[src/rtl/sr_pkg.sv]
// sr_pkg: shared shift-register path constants and readback FSM state encoding.
package sr_pkg;
  localparam int SR_WIDTH = 170;
  localparam int SR_CNT_W = 8;
  localparam int SR_LAT_W = 4;
  typedef enum logic [1:0] {
    IDLE  = 2'd0,
    WAIT  = 2'd1,
    SHIFT = 2'd2,
    DONE  = 2'd3
  } sr_state_t;
endpackage

[src/rtl/sr_deser.sv]
// sr_deser: serial-in parallel-out register, new bits enter at the LSB so the first bit ends in the MSB.
module sr_deser import sr_pkg::*; #(
  parameter int WIDTH = SR_WIDTH
) (
  input  logic             clk,
  input  logic             rst,
  input  logic             i_clr,
  input  logic             i_en,
  input  logic             i_din,
  output logic [WIDTH-1:0] o_q
);
  logic [WIDTH-1:0] r_q;
  always_ff @(posedge clk) begin
    if (rst || i_clr) r_q <= '0;
    else if (i_en) r_q <= {r_q[WIDTH-2:0], i_din};
  end
  assign o_q = r_q;
endmodule

[src/rtl/sr_readback.sv]
// sr_readback: captures the serial readback stream from the chip shift register into a parallel word.
// Optional compare against expect_din is enabled by defining SR_READBACK_COMPARE_EN.
module sr_readback import sr_pkg::*; #(
  parameter int WIDTH   = SR_WIDTH,
  parameter int CNT_W   = SR_CNT_W,
  parameter int LATENCY = 0
) (
  input  logic             clk,
  input  logic             rst,
  input  logic             start,
  input  logic             dout_sr,
  input  logic [WIDTH-1:0] expect_din,
  output logic             busy,
  output logic [CNT_W-1:0] count,
  output logic [WIDTH-1:0] dout,
  output logic             valid,
  output logic             mismatch
);
  sr_state_t r_state, w_next;
  logic [SR_LAT_W-1:0] r_lat;
  logic [CNT_W-1:0] r_count;
  logic [WIDTH-1:0] r_dout, w_sr;
  logic r_busy, r_valid;
  logic w_accept, w_shift, w_done, w_last_lat, w_last_bit;
  assign w_accept   = (r_state == IDLE) && start;
  assign w_shift    = (r_state == SHIFT);
  assign w_done     = (r_state == DONE);
  assign w_last_lat = (r_lat == SR_LAT_W'(LATENCY - 1));
  assign w_last_bit = (r_count == CNT_W'(WIDTH - 1));
  always_comb begin
    w_next = r_state;
    unique case (r_state)
      IDLE:    w_next = start ? ((LATENCY > 0) ? WAIT : SHIFT) : IDLE;
      WAIT:    w_next = w_last_lat ? SHIFT : WAIT;
      SHIFT:   w_next = w_last_bit ? DONE : SHIFT;
      default: w_next = IDLE;
    endcase
  end
  always_ff @(posedge clk) begin
    if (rst) begin
      r_state <= IDLE;
      r_busy  <= 1'b0;
      r_valid <= 1'b0;
      r_count <= '0;
      r_dout  <= '0;
      r_lat   <= '0;
    end else begin
      r_state <= w_next;
      r_busy  <= (w_next != IDLE);
      r_valid <= w_done;
      r_count <= w_accept ? '0 : (w_shift ? r_count + 1'b1 : r_count);
      r_lat   <= w_accept ? '0 : ((r_state == WAIT) ? r_lat + 1'b1 : r_lat);
      if (w_done) r_dout <= w_sr;
    end
  end
  sr_deser #(.WIDTH(WIDTH)) u_deser (
    .clk   (clk),
    .rst   (rst),
    .i_clr (w_accept),
    .i_en  (w_shift),
    .i_din (dout_sr),
    .o_q   (w_sr)
  );
`ifdef SR_READBACK_COMPARE_EN
  logic [WIDTH-1:0] r_exp;
  logic r_mismatch;
  always_ff @(posedge clk) begin
    if (rst) begin
      r_exp      <= '0;
      r_mismatch <= 1'b0;
    end else begin
      if (w_accept) r_exp <= expect_din;
      if (w_done) r_mismatch <= (w_sr != r_exp);
    end
  end
  assign mismatch = r_mismatch;
`else
  // expect_din is folded into a constant zero so it stays connected without any storage
  assign mismatch = 1'b0 & (^expect_din);
`endif
  assign busy  = r_busy;
  assign count = r_count;
  assign dout  = r_dout;
  assign valid = r_valid;
endmodule

[config.mk]
export PLATFORM = asap7
export DESIGN_NAME = sr_readback
export DESIGN_NICKNAME = d
export VERILOG_FILES = /design/src/rtl/sr_pkg.sv /design/src/rtl/sr_deser.sv /design/src/rtl/sr_readback.sv
export SDC_FILE = /design/constraint.sdc
export NUM_CORES = 1
export LEC_CHECK = 0
export BUFFER_PORTS_ARGS = -buffer_cell BUFx2_ASAP7_75t_R
export CORE_MARGIN = 2.5
export CORE_UTILIZATION = 55
export CORNER = BC
export CTS_CLUSTER_DIAMETER = 15
export DETAILED_ROUTE_END_ITERATION = 16
export PLACE_DENSITY = 0.91
export SETUP_SLACK_MARGIN = 20.0
export SLEW_MARGIN = 20
export SYNTH_ARGS = -nofsm -noshare
export SYNTH_HDL_FRONTEND = slang
export SYNTH_SLANG_ARGS = --single-unit
[constraint.sdc]
# times in ps, capacitances in fF
create_clock -name clk -period 207 [get_ports clk]
set_input_delay 20.7 -clock clk [delete_from_list [all_inputs] [get_ports clk]]
set_output_delay 20.7 -clock clk [all_outputs]
set_load 2 [all_outputs]
==> impl_metrics.toml <==
[detailed_routing]
drt_iter0_drc = 447
ant_nets = 0
route.detailed.drc = 0
routed-via-count = 12800
routed_via_density = 7.05
post_drt_wl_per_cell_um = 2.04
dr.pass1.iters = 4
drt-total-wl_um = 3710

[global_routing]
grt_pass1_wl_um = 5870
grt_pass1_vias = 11900
grt-ovfl-total = 0
grt_max_degree = 74
grt.total_usage_pct = 7.46

[cts]
cts_buffer_depth = 3
cts.sinks = 356
clock_tree.root_cell = "BUFx4"
clock_latency_ps = 74
cts_tree = "built"
numCtsBuffers = 41
htree_levels = 2
clk_pin_slew_worst_paths_ps = 11

[setup_path]
critPathMostFrequentCell = "BUFx6f"
worstRegToRegCells = 7
required_ps = 270
r2r_slack_ps = 15
crit_fanout = 29
cp_cell_sequence = "BUFx6f > NOR2x2 > BUFx3 > BUFx6f > BUFx10 > NAND2x1 > OA211x2"
crit_arrival_ps = 255
timing.rr.end = "dout[85]"
crit_path_max_incr_delay_ps = 44
r2r_start = "r_state[0]"
setup.worst_path.end = "dout[85]"
crit_path_start_kind = "flop"
worstSetupPathType = "reg2reg"
cpMaxStageDelayCell = "DFFHQNx1"
cp-end-kind = "flop"
cp_num_cells = 7
critPathBufInv = 4
cp-startpoint = "r_state[0]"
path_delay_family = "buffers and inverters"

[floorplanning]
die_width_um = 24.1
die_h_um = 24.1
std_cell_rows = 70
start_util_pct = 55.7
io_pins = 355
dieArea_um2 = 581
coreArea_um2 = 360

[synthesis]
ys_ff_latch = 356
synth_area_um2 = 201
synth_area_leaders = "DFFHQNx1 52%, OA211x2 20%, NAND2x1 15%, INVx1 5.8%, BUFx2 2.7%"
yosysMostFrequentCell = "DFFHQNx1"
netlist_instances = 1470
postSynthAreaPerCell_um2 = 0.137
synth_seq_area_share_pct = 51.7
syn_nets = 1644
netlist_top_cells_count = "356 x DFFHQNx1, 341 x NAND2x1, 340 x OA211x2, 267 x INVx1, 73 x BUFx2"
yosys.cell_types.count = 26
synth_top_area_share_pct = 51.7
async_reset_ff_share_pct = 0
synth_ff_type = "DFFHQNx1"
yosys_warnings = 1
synth_top_area_cell = "DFFHQNx1"

[power]
vdd_ir_drop_max_mv = 6.00
power_density_mw_per_mm2 = 22200
p_leak_nw = 162
p_total_mw = 5.03

[cells_and_area]
finalNonFillerCells = 1816
insertedDiodeCount = 0
final_util_pct = 62.9
area_growth_pct = 12.9
multi_input_area_um2 = 75.2
nFillCells = 1586
regArea_um2 = 104
design_area_um2 = 227
fin_nets = 1828
drive_gt1_share_pct = 41.2

[timing]
grt_setup_unrepaired = "true"
fin_crit_sh_pct = 92.6
finalClockSkew_ps = 4.85
fmax_ghz = 5.22
setup_viol = 0
worst_slew_pin_slew_ps = 106
hold_slack_ps = 9.28
max-slew-margin-rel_pct = 66.8
fin_tns_setup_ps = 0
post-route-min-period_ps = 192
hold_viol = 0
slew_viol_final = 0
setup_ws_ps = 15.4

[job]
cap_violations = 0

[placement]
placed_cells = 1729
place_area_um2 = 215
pre_cts_slack_ps = 14.3
gp_congestion = 0.541
dp_hpwl_um = 2580
port_buffers = 183

[outcome]
outcome = "completed"

[worst_hold_path]
hold_class = "in2reg"
[worst min-delay path by stage]
stage / endpoint / cells after the start / startpoint
2_1_floorplan: r_state[1] / 1 / rst
3_3_place_gp: r_state[1] / 2 / rst
3_5_place_dp: r_state[1] / 2 / rst
4_1_cts: r_state[1] / 6 / rst
5_1_grt: r_state[1] / 6 / rst
6_report: r_state[1] / 6 / rst
[worst register-to-register path, stage by stage, from the launching register on]
cell	delay, ps
DFFHQNx1	44
BUFx6f	19
NOR2x2	14
BUFx3	20
BUFx6f	15
BUFx10	32
NAND2x1	18
OA211x2	20
[layer usage]
layer / routed length [um] / vias to the layer above / share of wire, % / global-route usage (%)
M1: - / 5136 / - / -
M2: 1370 / 6800 / 37 / 15.7
M5: 150 / 2 / 4.0 / 2.16
M7: 0 / - / 0 / 0
M3: 1840 / 702 / 50 / 15.7
M6: 0 / 0 / 0 / 0
M4: 347 / 166 / 9.4 / 2.65
[what timing repair did]
action,in CTS,in global routing
gates resized for setup,1,12
gates cloned,0,1
setup buffers,0,10
hold endpoints to repair,7,0
setup endpoints to repair,5,65
hold buffers,11,0
pin swaps,0,9
[area by class of cell]
cell class                 count  share of cell area [%]
sequential                   356                    45.8
multi-input combinational    730                    33.2
timing repair buffer         256                    9.89
inverter                     268                    5.21
clock buffer                  63                    3.95
tap                          140                    1.80
clock inverter                 2                  0.0772
tie                            1                  0.0193
[cell families (layout without fill, tap and decap cells)]
group	Yosys count	in the layout	synth area share [%]
buffers and inverters	383	589	10.9
and+or+nand+nor	378	378	16.7
DFF	356	356	51.7
AOI/OAI and AO/OA	346	346	20.2
xor gates and xnor gates	6	6	0.479
other	1	1	0.0218
[power breakdown]
part	internal, mW	switching [mW]
clock network	1.06	0.878
logic	0.151	0.177
registers	2.69	0.0729
[registers in the layout, summed over array words and instances, names as in the netlist]
name / count
busy: 1
valid: 1
r_lat: 4
u_deser.o_q: 170
r_state: 2
count: 8
dout: 170
[cells in the final DEF, fill, tap and decap left out, drive strengths merged]
cell / instances
OR5: 2
XOR2: 1
OR3: 4
AO31: 1
NAND2: 342
AND3: 8
AOI21: 1
OAI21: 4
OR2: 3
AND2: 8
INV: 270
XNOR2: 5
BUF: 319
OR4: 6
AND4: 3
OA211: 340
DFFHQN: 356
NOR2: 2
TIELO: 1
Note: power is estimated with default switching activity, not from simulation.
